--- src/rtl/logic_op_arbiter_if.sv ---
`default_nettype none
// ============================================================================
// Module      : logic_op_arbiter_if
// Description : Request/response bundle between the logic-op issuers and the
//               shared logic-op arbiter. Requests are packed per requester;
//               the response channel is a single tagged stream.
// Revision    : 1.0 - initial release
// ============================================================================
interface logic_op_arbiter_if #(
  parameter int N_REQ = 4,
  parameter int WIDTH = 8
);
  localparam int ID_W = $clog2(N_REQ);

  // Per-requester request channel
  logic [N_REQ-1:0]       req_valid;
  logic [N_REQ-1:0]       req_ready;
  logic [2*N_REQ-1:0]     req_op;
  logic [N_REQ*WIDTH-1:0] req_x;
  logic [N_REQ*WIDTH-1:0] req_y;

  // Shared response channel
  logic                   rsp_valid;
  logic                   rsp_ready;
  logic [ID_W-1:0]        rsp_id;
  logic [WIDTH-1:0]       rsp_data;

  // Status
  logic                   busy;

  // Issuer/consumer side
  modport master (
    output req_valid, req_op, req_x, req_y, rsp_ready,
    input  req_ready, rsp_valid, rsp_id, rsp_data, busy
  );

  // Arbiter side
  modport slave (
    input  req_valid, req_op, req_x, req_y, rsp_ready,
    output req_ready, rsp_valid, rsp_id, rsp_data, busy
  );
endinterface
`default_nettype wire

--- src/rtl/logic_op_arbiter.sv ---
`default_nettype none
// ============================================================================
// Module      : logic_op_arbiter
// Description : Shares one bitwise logic unit (OR/AND/XOR/NOR) among N_REQ
//               requesters. Round-robin grant in IDLE, one registered execute
//               cycle, then a tagged response held until accepted.
// Revision    : 1.0 - initial release
// ============================================================================
module logic_op_arbiter #(
  parameter int N_REQ = 4,
  parameter int WIDTH = 8
) (
  input  logic               clk,
  input  logic               rst_n,
  logic_op_arbiter_if.slave  bus
);
  localparam int ID_W = $clog2(N_REQ);

  localparam logic [1:0] c_OP_OR  = 2'b00;
  localparam logic [1:0] c_OP_AND = 2'b01;
  localparam logic [1:0] c_OP_XOR = 2'b10;
  localparam logic [1:0] c_OP_NOR = 2'b11;

  typedef enum logic [1:0] {
    S_IDLE = 2'd0,
    S_EXEC = 2'd1,
    S_RESP = 2'd2
  } state_t;

  state_t           r_state;
  state_t           w_next_state;

  logic [ID_W-1:0]  r_rr_ptr;
  logic [ID_W-1:0]  r_gid;
  logic [1:0]       r_op;
  logic [WIDTH-1:0] r_x;
  logic [WIDTH-1:0] r_y;
  logic             r_rsp_valid;
  logic [ID_W-1:0]  r_rsp_id;
  logic [WIDTH-1:0] r_rsp_data;

  logic             w_found;
  logic [ID_W-1:0]  w_grant;
  logic [ID_W:0]    w_scan;
  logic             w_accept;
  logic [WIDTH-1:0] w_result;
  logic [ID_W-1:0]  w_ptr_next;

  // Round-robin search: first valid requester starting at r_rr_ptr, wrapping.
  always_comb begin
    w_found = 1'b0;
    w_grant = '0;
    w_scan  = '0;
    for (int k = 0; k < N_REQ; k++) begin
      w_scan = {1'b0, r_rr_ptr} + (ID_W+1)'(k);
      if (w_scan >= (ID_W+1)'(N_REQ)) begin
        w_scan = w_scan - (ID_W+1)'(N_REQ);
      end
      if (!w_found && bus.req_valid[w_scan[ID_W-1:0]]) begin
        w_found = 1'b1;
        w_grant = w_scan[ID_W-1:0];
      end
    end
  end

  // A grant is only offered in IDLE; reset forces it low asynchronously.
  always_comb begin
    bus.req_ready = '0;
    if (rst_n && (r_state == S_IDLE) && w_found) begin
      bus.req_ready[w_grant] = 1'b1;
    end
  end

  // The offered requester is valid by construction, so an offer is a handshake.
  assign w_accept   = (r_state == S_IDLE) && w_found;
  assign w_ptr_next = (w_grant == ID_W'(N_REQ - 1)) ? '0 : (w_grant + 1'b1);

  // Shared logic unit operating on the latched request.
  always_comb begin
    w_result = '0;
    case (r_op)
      c_OP_OR:  w_result = r_x | r_y;
      c_OP_AND: w_result = r_x & r_y;
      c_OP_XOR: w_result = r_x ^ r_y;
      c_OP_NOR: w_result = ~(r_x | r_y);
      default:  w_result = '0;
    endcase
  end

  // Next-state logic: one execute cycle, response held until consumed.
  always_comb begin
    w_next_state = r_state;
    case (r_state)
      S_IDLE:  if (w_accept) w_next_state = S_EXEC;
      S_EXEC:  w_next_state = S_RESP;
      S_RESP:  if (bus.rsp_ready) w_next_state = S_IDLE;
      default: w_next_state = S_IDLE;
    endcase
  end

  // State register.
  always_ff @(posedge clk or negedge rst_n) begin
    if (!rst_n) begin
      r_state <= S_IDLE;
    end else begin
      r_state <= w_next_state;
    end
  end

  // Capture the winning request and advance priority past the winner.
  always_ff @(posedge clk or negedge rst_n) begin
    if (!rst_n) begin
      r_rr_ptr <= '0;
      r_gid    <= '0;
      r_op     <= '0;
      r_x      <= '0;
      r_y      <= '0;
    end else if (w_accept) begin
      r_rr_ptr <= w_ptr_next;
      r_gid    <= w_grant;
      r_op     <= bus.req_op[2*w_grant +: 2];
      r_x      <= bus.req_x[WIDTH*w_grant +: WIDTH];
      r_y      <= bus.req_y[WIDTH*w_grant +: WIDTH];
    end
  end

  // Response register: loaded in EXEC, valid held through RESP until accepted.
  always_ff @(posedge clk or negedge rst_n) begin
    if (!rst_n) begin
      r_rsp_valid <= 1'b0;
      r_rsp_id    <= '0;
      r_rsp_data  <= '0;
    end else begin
      if (r_state == S_EXEC) begin
        r_rsp_valid <= 1'b1;
        r_rsp_id    <= r_gid;
        r_rsp_data  <= w_result;
      end else if ((r_state == S_RESP) && bus.rsp_ready) begin
        r_rsp_valid <= 1'b0;
      end
    end
  end

  assign bus.rsp_valid = r_rsp_valid;
  assign bus.rsp_id    = r_rsp_id;
  assign bus.rsp_data  = r_rsp_data;
  assign bus.busy      = (r_state != S_IDLE);

endmodule
`default_nettype wire

--- src/flat_wrapper.sv ---
// flat-port wrapper written by rule: the top's interface ports become plain ports
module logic_op_arbiter_flat 
#(
  parameter int N_REQ = 4,
  parameter int WIDTH = 8
)
  (clk, rst_n, bus_req_valid, bus_req_op, bus_req_x, bus_req_y, bus_rsp_ready, bus_req_ready, bus_rsp_valid, bus_rsp_id, bus_rsp_data, bus_busy);
  logic_op_arbiter_if #(.N_REQ(N_REQ), .WIDTH(WIDTH)) bus_i ();
  input  logic clk;
  input  logic rst_n;
  input wire logic [$bits(bus_i.req_valid)-1:0] bus_req_valid;
  input wire logic [$bits(bus_i.req_op)-1:0] bus_req_op;
  input wire logic [$bits(bus_i.req_x)-1:0] bus_req_x;
  input wire logic [$bits(bus_i.req_y)-1:0] bus_req_y;
  input wire logic [$bits(bus_i.rsp_ready)-1:0] bus_rsp_ready;
  output wire logic [$bits(bus_i.req_ready)-1:0] bus_req_ready;
  output wire logic [$bits(bus_i.rsp_valid)-1:0] bus_rsp_valid;
  output wire logic [$bits(bus_i.rsp_id)-1:0] bus_rsp_id;
  output wire logic [$bits(bus_i.rsp_data)-1:0] bus_rsp_data;
  output wire logic [$bits(bus_i.busy)-1:0] bus_busy;
  assign bus_i.req_valid = bus_req_valid;
  assign bus_i.req_op = bus_req_op;
  assign bus_i.req_x = bus_req_x;
  assign bus_i.req_y = bus_req_y;
  assign bus_i.rsp_ready = bus_rsp_ready;
  assign bus_req_ready = bus_i.req_ready;
  assign bus_rsp_valid = bus_i.rsp_valid;
  assign bus_rsp_id = bus_i.rsp_id;
  assign bus_rsp_data = bus_i.rsp_data;
  assign bus_busy = bus_i.busy;
  logic_op_arbiter #(.N_REQ(N_REQ), .WIDTH(WIDTH)) u_core (.clk(clk), .rst_n(rst_n), .bus(bus_i));
endmodule
--- config.mk ---
export PLATFORM = asap7
export DESIGN_NAME = logic_op_arbiter_flat
export DESIGN_NICKNAME = d
export VERILOG_FILES = /design/src/rtl/logic_op_arbiter_if.sv /design/src/rtl/logic_op_arbiter.sv /design/src/flat_wrapper.sv
export SDC_FILE = /design/constraint.sdc
export NUM_CORES = 1
export LEC_CHECK = 0
export ABC_AREA = 1
export BUFFER_PORTS_ARGS = -buffer_cell BUFx2_ASAP7_75t_R
export CORE_ASPECT_RATIO = 1.1
export CORE_MARGIN = 1
export CORE_UTILIZATION = 55
export CORNER = TC
export CTS_BUF_LIST = BUFx16f_ASAP7_75t_R
export DETAILED_ROUTE_END_ITERATION = 10
export GPL_ROUTABILITY_DRIVEN = 1
export PLACE_DENSITY = 0.94
export SLEW_MARGIN = 20
export SYNTH_ARGS = -nofsm -noshare
export SYNTH_HDL_FRONTEND = slang
export SYNTH_SLANG_ARGS = --single-unit
--- constraint.sdc ---
# times in ps, capacitances in fF
create_clock -name clk -period 420 [get_ports clk]
set_input_delay 63 -clock clk [delete_from_list [all_inputs] [get_ports clk]]
set_output_delay 63 -clock clk [all_outputs]
set_load 1 [all_outputs]
==> reports/qor.csv, run 1 <==
stage,metric,value,unit
setup_path,category of the worst setup path launch point,flip-flop,
place,number of buffers inserted by port buffering,94,
clock_network,number of buffers added by the clock tree synthesis step,5,
setup_path,setup slack of the worst register-to-register path,29,ps
yosys,Synth top area share,28.0,%
final_layout,share of the core filled with cells in the final layout,72.3,%
clock_network,Skew-Pair Late Insertion Delay,40,ps
setup_path,startpoint of the worst setup timing path,u_core.r_rr_ptr[0]$_DFFE_PN0P_,
final_layout,net count reported at finish,610,
yosys,post-synthesis instance area,47.5,um2
timing,RSZ-0062 raised after global routing,true,
setup_path,largest driver fanout on the critical path,6,
clock_network,H-tree depth reported by CTS,2,
route,average vias per placed instance,6.42,
route,antenna-violating nets left,0,
setup_path,capture point of the critical path,bus_req_ready[1],
timing,part of the cycle the worst path needs,100,%
clock_network,maximum count of clock buffers along a single path,2,
route,vias after detailed routing,3857,
global_routing,vias in the first global route,3712,
global_routing,peak-usage layer in the global routing report,M3,
setup_path,FF-to-FF Start,u_core.r_rr_ptr[0]$_DFFE_PN0P_,
global_routing,M2 track demand over resource,20.8,%
run_status,violations in the final reports,setup timing,
yosys,number of flip-flops and latches in the synthesized netlist,35,
yosys,distinct cell type count after synthesis,25,
yosys,most common cell in the synthesized netlist,AOI21x1,
setup_path,cell count of the worst reg-to-reg path,12,
timing,relative slew slack,49.3,%
global_routing,GRT Resource Usage Total,10.4,%
timing,Worst-Margin Slew,162,ps
route,wire length reported by the detailed router,1050,um
global_routing,M3 track demand over resource in global routing,22.0,%
floorplan,number of standard-cell rows in the floorplan,35,
global_routing,GR M4 Demand/Resource,3.46,%
place,DPL Wire Length,805,um
run,Max-cap violations,0,
yosys,cell taking the most area after synthesis,DFFASRHQNx1,
yosys,synthesized area per cell,0.121,um2
yosys,post-synthesis instance total,392,
setup_path,worst setup path category,reg -> out,
timing,minimum period implied by the final worst setup slack,421,ps
final_layout,synthesis-to-layout area growth,26.8,%
place,GPL Wtd Cong,0.538,
timing,final clock skew,2.42,ps
global_routing,total grt overflow,0,
yosys,sequential element share of the synthesized area,28.0,%
route,drt first pass iters,3,
clock_network,cts-stage hold buffer count,0,
timing,highest clock rate,2380,MHz
final_layout,number of diodes,0,
floorplan,floorplan die height,11.7,um
floorplan,starting density of the core,57.1,%
clock_network,clock transition at the registers of the reported paths,10,ps
yosys,Synth top cells by count,"AOI21x1, NAND2x1, NOR2x1, INVx1, OAI21x1",
final_layout,fraction of layout instances using a drive strength above 1,27.7,%
min_path,cell depth of the worst hold path,2,
timing,setup ws final,-1.02,ps
route,routed wire length per instance,1.75,um
timing,Max Transition Viols Final,0,
clock_network,Clock Sink Count,35,
floorplan,total I/O pin count,95,
yosys,most instantiated flip-flop cell in the synthesis netlist,DFFASRHQNx1,
route,remaining routing DRC violations,0,
yosys,top post-synthesis cells by area,"DFFASRHQNx1, AOI21x1, NAND2x1",
setup_path,type of destination of the critical path,output port,
floorplan,overall die area,127,um2
yosys,async set-or-reset flop fraction in the synthesized netlist,100,%
global_routing,pin count of the biggest net entering global routing,36,
setup_path,Crit path required time,357,ps
timing,final count of hold timing violations,0,
timing,Final Hold Slack,37.0,ps
clock_network,CTS tree,built,
min_path,worst min-delay path category,in -> reg,
yosys,count of warnings emitted by yosys,1,
run_status,outcome,finished with violations,
clock_network,Root Buffer,BUFx16f,
global_routing,wire length of the first global-routing pass,1730,um
timing,setup violators final,1,
floorplan,placeable core region,83.2,um2
route,Initial DRC Count,95,
setup_path,endpoint of the most critical register-to-register path,u_core.r_op[0]$_DFFE_PN0P_,
floorplan,die boundary width,10.9,um
setup_path,worst path arrival time,358,ps
[repair_timing]
action | 4_1_cts | 5_1_grt
resized for setup | 4 | 1
setup endpoints to repair | 3 | 4
cloned | 2 | 0
setup buffers | 10 | 4
pin swaps | 3 | 4
[cell usage in the layout (no fill, tap or decap), types with 4 or more instances in the layout]
| master | instances |
|---|---|
| AO22x1 | 8 |
| NOR3x1 | 8 |
| BUFx2 | 94 |
| OAI21x1 | 36 |
| AOI21x1 | 69 |
| AND2x2 | 7 |
| INVx1 | 44 |
| TIEHIx1 | 35 |
| BUFx3 | 20 |
| NAND2x1 | 65 |
| BUFx16f | 5 |
| DFFASRHQNx1 | 35 |
| AO21x1 | 21 |
| NOR2x1 | 55 |
| BUFx6f | 4 |
| NOR2x2 | 4 |
[how the worst min path moves through the flow]
stage                                           from                                 end  slack (ps)
floorplan                                      rst_n  u_core.bus.rsp_data[0]$_DFFE_PN0P_          42
finish                                 bus_rsp_ready    u_core.bus.rsp_valid$_DFFE_PN0P_          37
detailed placement  u_core.bus.rsp_valid$_DFFE_PN0P_    u_core.bus.rsp_valid$_DFFE_PN0P_          58
global route                           bus_rsp_ready    u_core.bus.rsp_valid$_DFFE_PN0P_          37
CTS                                    bus_rsp_ready    u_core.bus.rsp_valid$_DFFE_PN0P_          37
global placement    u_core.bus.rsp_valid$_DFFE_PN0P_    u_core.bus.rsp_valid$_DFFE_PN0P_          58
[per-layer routing]
layer  vias to the layer above  routed length (um)
M7                           -                   0
M6                           0                   0
M5                           0                  65
M4                          59                 132
M3                         293                 525
M2                        1996                 329
M1                        1509                   -
[area by class of cell]
class | instances | area (um2)
repair buffers | 121 | 9.62
tie cells | 35 | 1.53
inverters | 46 | 2.06
flip-flops and latches | 35 | 13.3
clock buffers | 5 | 1.60
multi-input cells | 287 | 29.9
well taps | 70 | 2.04
clock inverters | 2 | 0.117
fillers | 374 | 23.0
[flip-flops by register name, indices dropped and copies added (netlist names)]
| register | count |
|---|---|
| u_core.r_x | 8 |
| u_core.bus.rsp_valid | 1 |
| u_core.bus.rsp_id | 2 |
| u_core.bus.rsp_data | 8 |
| u_core.r_op | 2 |
| u_core.r_state | 2 |
| u_core.r_rr_ptr | 2 |
| u_core.r_gid | 2 |
| u_core.r_y | 8 |
[per-stage QoR]
stage,TNS (ps),area (um2),instances,setup slack (ps)
floorplan,0,48.9,426,38.3
global placement,0,56.9,578,18.8
detailed placement,0,56.9,578,8.29
CTS,0,59.8,597,1.44
global route,-12.4,60.2,601,-9.63
finish,-1.02,60.2,601,-1.02
[cells by family after synthesis]
logic type,synth area share (%)
and+or+nand+nor,29.5
other,0.0922
AOI/OAI and AO/OA,32.4
xor gates and xnor gates,1.04
DFF,28.0
buffers and inverters,9.00
[worst max-delay path, stage by stage (launching register included)]
cell	delay (ps)
DFFASRHQNx1	74
BUFx3	34
NOR2x1	24
NOR2x2	25
NOR2x1	22
NOR2x1	22
NAND3x1	23
NAND2x2	22
INVx1	19
AND4x1	31
BUFx2	20
Power of run 1 is not shown: default switching activity piles up to over one toggle a cycle in this logic, so the estimate is an artifact.
==> run 2, diff against run 1 <==
CELL_PAD_IN_SITES_DETAIL_PLACEMENT = 0   (was unset)
CELL_PAD_IN_SITES_GLOBAL_PLACEMENT = 1   (was unset)
CORE_UTILIZATION = 42   (was 55)
==> run 2 against run 1 <==
The flow now finishes without violations. Final cell count grew 1.7%. Critical path type unchanged. Worst setup slack better by 8.7 ps. Via count shrank 3.1%. Clock skew rose by 0.16 ps. Sequential share of layout area down 0.24 points. Global-route usage decreased by 2.7 points. Count of clock-buffer cells in the layout unchanged.
==> reports/qor.csv, run 2 (synthesis gave the netlist of run 1 again) <==
stage,metric,value,unit,change
run_status,outcome,"finished, final reports clean",,was finished with violations
clock_network,maximum count of clock buffers along a single path,2,,unchanged
run,Max-cap violations,0,,unchanged
final_layout,most frequent cells in the layout,"BUFx2, AOI21x1, NAND2x1, NOR2x1, INVx1",,unchanged
final_layout,number of diodes,0,,unchanged
clock_network,CTS tree,built,,unchanged
clock_network,number of buffers added by the clock tree synthesis step,5,,unchanged
final_layout,number of filler instances in the final layout,606,,was 374
setup_path,startpoint of the worst setup timing path,u_core.r_rr_ptr[0]$_DFFE_PN0P_,,unchanged
floorplan,placeable core region,109,um2,was 83.2 um2
route,Initial DRC Count,77,,was 95
route,wire length reported by the detailed router,1020,um,was 1050 um
timing,minimum period implied by the final worst setup slack,412,ps,was 421 ps
route,vias after detailed routing,3736,,was 3857
timing,part of the cycle the worst path needs,98.2,%,was 100%
place,GPL Wtd Cong,0.585,,was 0.538
route,average vias per placed instance,6.11,,was 6.42
setup_path,worst path arrival time,349,ps,was 358 ps
setup_path,worst setup path category,reg -> out,,unchanged
timing,setup violators final,0,,was 1
route,routed wire length per instance,1.67,um,was 1.75 um
clock_network,Skew-Pair Late Insertion Delay,40,ps,about the same
floorplan,die boundary width,12.1,um,was 10.9 um
global_routing,vias in the first global route,3579,,was 3712
place,number of buffers inserted by port buffering,94,,unchanged
clock_network,Root Buffer,BUFx16f,,unchanged
clock_network,cts-stage hold buffer count,0,,unchanged
global_routing,pin count of the biggest net entering global routing,35,,was 36
final_layout,fraction of layout instances using a drive strength above 1,28.8,%,was 27.7%
setup_path,FF-to-FF Start,u_core.r_rr_ptr[0]$_DFFE_PN0P_,,unchanged
timing,Final Hold Slack,34.4,ps,was 37.0 ps
setup_path,largest driver fanout on the critical path,4,,was 6
floorplan,overall die area,160,um2,was 127 um2
timing,final clock skew,2.57,ps,was 2.42 ps
timing,Max Transition Viols Final,0,,unchanged
final_layout,net count reported at finish,609,,was 610
clock_network,H-tree depth reported by CTS,2,,unchanged
global_routing,GRT Resource Usage Total,7.69,%,was 10.4%
min_path,worst min-delay path category,in -> async,,was in -> reg
final_layout,synthesis-to-layout area growth,28.2,%,was 26.8%
route,drt first pass iters,3,,unchanged
timing,highest clock rate,2430,MHz,was 2380 MHz
floorplan,floorplan die height,13.1,um,was 11.7 um
route,antenna-violating nets left,0,,unchanged
final_layout,Seq. cell area,13.3,um2,unchanged
setup_path,Crit path required time,357,ps,about the same
setup_path,cell count of the worst reg-to-reg path,12,,unchanged
clock_network,Clock Sink Count,35,,unchanged
floorplan,total I/O pin count,95,,unchanged
clock_network,clock transition at the registers of the reported paths,10,ps,about the same
timing,final count of hold timing violations,0,,unchanged
timing,relative slew slack,49.7,%,was 49.3%
route,remaining routing DRC violations,0,,unchanged
setup_path,category of the worst setup path launch point,flip-flop,,unchanged
global_routing,total grt overflow,0,,unchanged
setup_path,type of destination of the critical path,output port,,unchanged
final_layout,most common library cell in the layout ignoring fill and taps,BUFx2,,unchanged
floorplan,starting density of the core,43.5,%,was 57.1%
floorplan,number of standard-cell rows in the floorplan,40,,was 35
place,DPL Wire Length,810,um,was 805 um
timing,Worst-Margin Slew,161,ps,was 162 ps
global_routing,wire length of the first global-routing pass,1630,um,was 1730 um
final_layout,area used by multi-input combinational logic,30.3,um2,was 29.9 um2
## run 2: cell types whose count changed in the layout (fill, tap and decap cells not counted), sizes merged
cell,before,now
INV,48,49
BUF,126,125
## run 2: stage by stage
step | setup TNS, ps | instances | worst slack [ps] | area [um2] | util, %
floorplan | 0 | 426 | 38.3 | 48.9 | -
global placement | 0 | 588 | 36.4 | 57.1 | 52.4
detailed placement | 0 | 588 | 29.1 | 57.1 | 52.4
CTS | 0 | 599 | 3.40 | 59.3 | 54.3
global route | -8.72 | 611 | -5.45 | 60.8 | 55.8
finish | 0 | 611 | 7.69 | 60.8 | 55.8
## run 2: path summary, 6_finish.rpt
kind | endpoint | slack, ps
worst min register to register | u_core.bus.rsp_valid$_DFFE_PN0P_ | 57
max in group asynchronous | u_core.bus.rsp_data[1]$_DFFE_PN0P_ | 305
min in group clk | u_core.bus.rsp_valid$_DFFE_PN0P_ | 38
worst max-delay path | bus_req_ready[0] | 8
worst max register to register | u_core.r_y[3]$_DFFE_PN0P_ | 40
worst min-delay path | u_core.r_y[3]$_DFFE_PN0P_ | 34
## run 2: layout make-up
class	instances	area share [%]
multi-input cells	287	49.9
tie cells	35	2.52
clock inverters	3	0.264
repair buffers	120	15.7
flip-flops and latches	35	21.8
clock buffers	5	2.64
well taps	80	3.84
inverters	46	3.38
## run 2: per-layer routing
layer	global-route usage, %	wire [um]
M3	14.2	488
M4	3.41	109
M2	17.1	366
M5	3.28	54
M6	0	0
M7	0	0
## run 2: critical path, stage by stage, from the launching register on
cell and delay, ps:
DFFASRHQNx1 76, BUFx3 33, XNOR2x2 37, OAI21x1 22, NAND2x2 22, OAI21x1 13
OAI21x1 24, INVx2 18, NOR2x2 12, AND3x1 27, BUFx2 21
## run 2: repair_timing
action,in CTS,in global routing
gates resized for setup,3,9
setup buffers,3,11
setup endpoints to repair,3,3
hold endpoints to repair,0,0
gates cloned,0,1
pin swaps,1,13
Power of run 2 is left out for the same reason.
==> run 3, diff against run 2 <==
SETUP_SLACK_MARGIN = 10.0   (was unset)
==> run 3 against run 2 <==
Sequential share of layout area increased by 0.10 points. Register-to-register slack got worse by 17 ps. Die area unchanged. Clock skew decreased by 0.40 ps. Highest routed layer unchanged. Count of clock-buffer cells in the layout unchanged. Critical path depth unchanged. Utilization decreased by 0.25 points. Flip-flop and latch count unchanged. Via count decreased by 1.7%.
==> reports/qor.csv, run 3 (synthesis gave the netlist of run 1 again) <==
stage,metric,value,unit,change
final_layout,number of diodes,0,,unchanged
route,average vias per placed instance,6.01,,was 6.11
route,Initial DRC Count,47,,was 77
final_layout,most frequent cells in the layout,"BUFx2, AOI21x1, NAND2x1, NOR2x1, INVx1",,unchanged
route,M3 layer wire length in the routed design,467,um,was 488 um
floorplan,starting density of the core,43.5,%,unchanged
final_layout,most common library cell in the layout ignoring fill and taps,BUFx2,,unchanged
clock_network,maximum count of clock buffers along a single path,2,,unchanged
setup_path,worst path arrival time,348,ps,was 349 ps
timing,Max Transition Viols Final,0,,unchanged
floorplan,total I/O pin count,95,,unchanged
timing,final clock skew,2.17,ps,was 2.57 ps
final_layout,synthesis-to-layout area growth,27.6,%,was 28.2%
floorplan,placeable core region,109,um2,unchanged
clock_network,number of buffers added by the clock tree synthesis step,5,,unchanged
final_layout,fraction of layout instances using a drive strength above 1,27.9,%,was 28.8%
setup_path,max incr delay on CP,76,ps,about the same
timing,part of the cycle the worst path needs,97.8,%,was 98.2%
min_path,worst min-delay path category,in -> async,,unchanged
global_routing,wire length of the first global-routing pass,1650,um,was 1630 um
place,Placed Instances,588,,unchanged
clock_network,Skew-Pair Late Insertion Delay,39,ps,was 40 ps
global_routing,GRT Resource Usage Total,7.77,%,was 7.69%
route,routed wire length per instance,1.63,um,was 1.67 um
timing,relative slew slack,50.2,%,was 49.7%
run,Max-cap violations,0,,unchanged
setup_path,list of cells traversed by the critical path,"BUFx6f, XNOR2x2, OAI21x1, NAND2x2, OAI21x1, OAI21x1, INVx2, NOR2x2, AND3x1, BUFx3",,"was BUFx3, XNOR2x2, OAI21x1, NAND2x2, OAI21x1, OAI21x1, INVx2, NOR2x2, AND3x1, BUFx2"
clock_network,Root Buffer,BUFx16f,,unchanged
clock_network,clock transition at the registers of the reported paths,10,ps,about the same
setup_path,Critical Path Most Common Cell,OAI21x1,,unchanged
route,wire length on M4,105,um,was 109 um
clock_network,Clock Sink Count,35,,unchanged
route,total routed wire length on the M2 layer,366,um,unchanged
timing,RSZ-0062 raised after global routing,true,,
global_routing,vias in the first global route,3624,,was 3579
timing,highest clock rate,2430,MHz,about the same
setup_path,Crit path required time,357,ps,about the same
setup_path,type of destination of the critical path,output port,,unchanged
timing,setup violators final,0,,unchanged
place,number of buffers inserted by port buffering,94,,unchanged
timing,Worst-Margin Slew,159,ps,was 161 ps
route,remaining routing DRC violations,0,,unchanged
setup_path,setup slack of the worst register-to-register path,23,ps,was 40 ps
timing,final count of hold timing violations,0,,unchanged
floorplan,floorplan die height,13.1,um,unchanged
floorplan,overall die area,160,um2,unchanged
final_layout,net count reported at finish,609,,unchanged
setup_path,category of the worst setup path launch point,flip-flop,,unchanged
floorplan,number of standard-cell rows in the floorplan,40,,unchanged
timing,Final Hold Slack,34.2,ps,was 34.4 ps
place,DPL Wire Length,810,um,unchanged
setup_path,gate family responsible for the most delay along the worst path,flip-flops,,unchanged
setup_path,worst-path cell with the longest stage delay,DFFASRHQNx1,,unchanged
route,wire length reported by the detailed router,995,um,was 1020 um
route,antenna-violating nets left,0,,unchanged
setup_path,largest driver fanout on the critical path,5,,was 4
timing,minimum period implied by the final worst setup slack,411,ps,was 412 ps
run_status,outcome,"finished, final reports clean",,unchanged
global_routing,pin count of the biggest net entering global routing,35,,unchanged
place,GPL Wtd Cong,0.585,,unchanged
floorplan,die boundary width,12.1,um,unchanged
setup_path,worst setup path category,reg -> out,,unchanged
global_routing,total grt overflow,0,,unchanged
clock_network,H-tree depth reported by CTS,2,,unchanged
final_layout,final std cells w/o fill,611,,unchanged
route,drt first pass iters,2,,was 3
route,vias after detailed routing,3673,,was 3736
setup_path,Buf/Inv on CP,3,,unchanged
clock_network,cts-stage hold buffer count,0,,unchanged
clock_network,CTS tree,built,,unchanged
==> run 3: changes by cell type in the layout (fill, tap and decap cells not counted), moves of 2 or more <==
| cell | previous run | this run |
|---|---|---|
| BUFx2 | 94 | 90 |
| NAND2x2 | 7 | 3 |
| BUFx3 | 19 | 23 |
| NOR2x1 | 52 | 54 |
| NOR2x2 | 7 | 5 |
| NAND2x1 | 61 | 65 |
==> run 3: path summary, 6_finish.rpt <==
check / startpoint / endpoint / cells after the start
max: u_core.r_rr_ptr[0]$_DFFE_PN0P_ / bus_req_ready[0] / 10
min: rst_n / u_core.r_y[3]$_DFFE_PN0P_ / 1
min in group clk: bus_rsp_ready / u_core.bus.rsp_valid$_DFFE_PN0P_ / 2
min reg2reg: u_core.bus.rsp_valid$_DFFE_PN0P_ / u_core.bus.rsp_valid$_DFFE_PN0P_ / 1
max reg2reg: u_core.r_rr_ptr[0]$_DFFE_PN0P_ / u_core.r_y[3]$_DFFE_PN0P_ / 13
max in group asynchronous: rst_n / u_core.bus.rsp_data[1]$_DFFE_PN0P_ / 2
==> run 3: layout make-up <==
type	instances	area, um2
repair buffers	120	9.59
tie cells	35	1.53
flip-flops and latches	35	13.3
multi-input cells	287	30.0
inverters	46	2.07
clock inverters	3	0.160
fillers	594	48.5
well taps	80	2.33
clock buffers	5	1.60
==> run 3: metrics by stage <==
stage	area (um2)	worst slack (ps)	util (%)	setup TNS, ps
2_1_floorplan	48.9	38.3	-	0
3_3_place_gp	57.1	36.4	52.4	0
3_5_place_dp	57.1	29.1	52.4	0
4_1_cts	59.6	9.28	54.6	0
5_1_grt	60.6	-4.51	55.5	-4.51
6_report	60.6	9.07	55.5	0
==> run 3: layer usage <==
metal  part of all wire [%]  vias to the layer above  GRT usage [%]
M7                        0                        -              0
M6                        0                        0              0
M5                      5.6                        0           3.28
M4                       11                       51           3.41
M3                       47                      209           14.4
M2                       37                     1906           17.2
M1                        -                     1507              -
==> run 3: timing repair <==
item                       in CTS  in global routing
setup buffers                   6                  8
pin swaps                       3                 11
resized for setup               3                  8
gates cloned                    1                  0
setup endpoints to repair       4                  4
Power of run 3 is left out for the same reason.
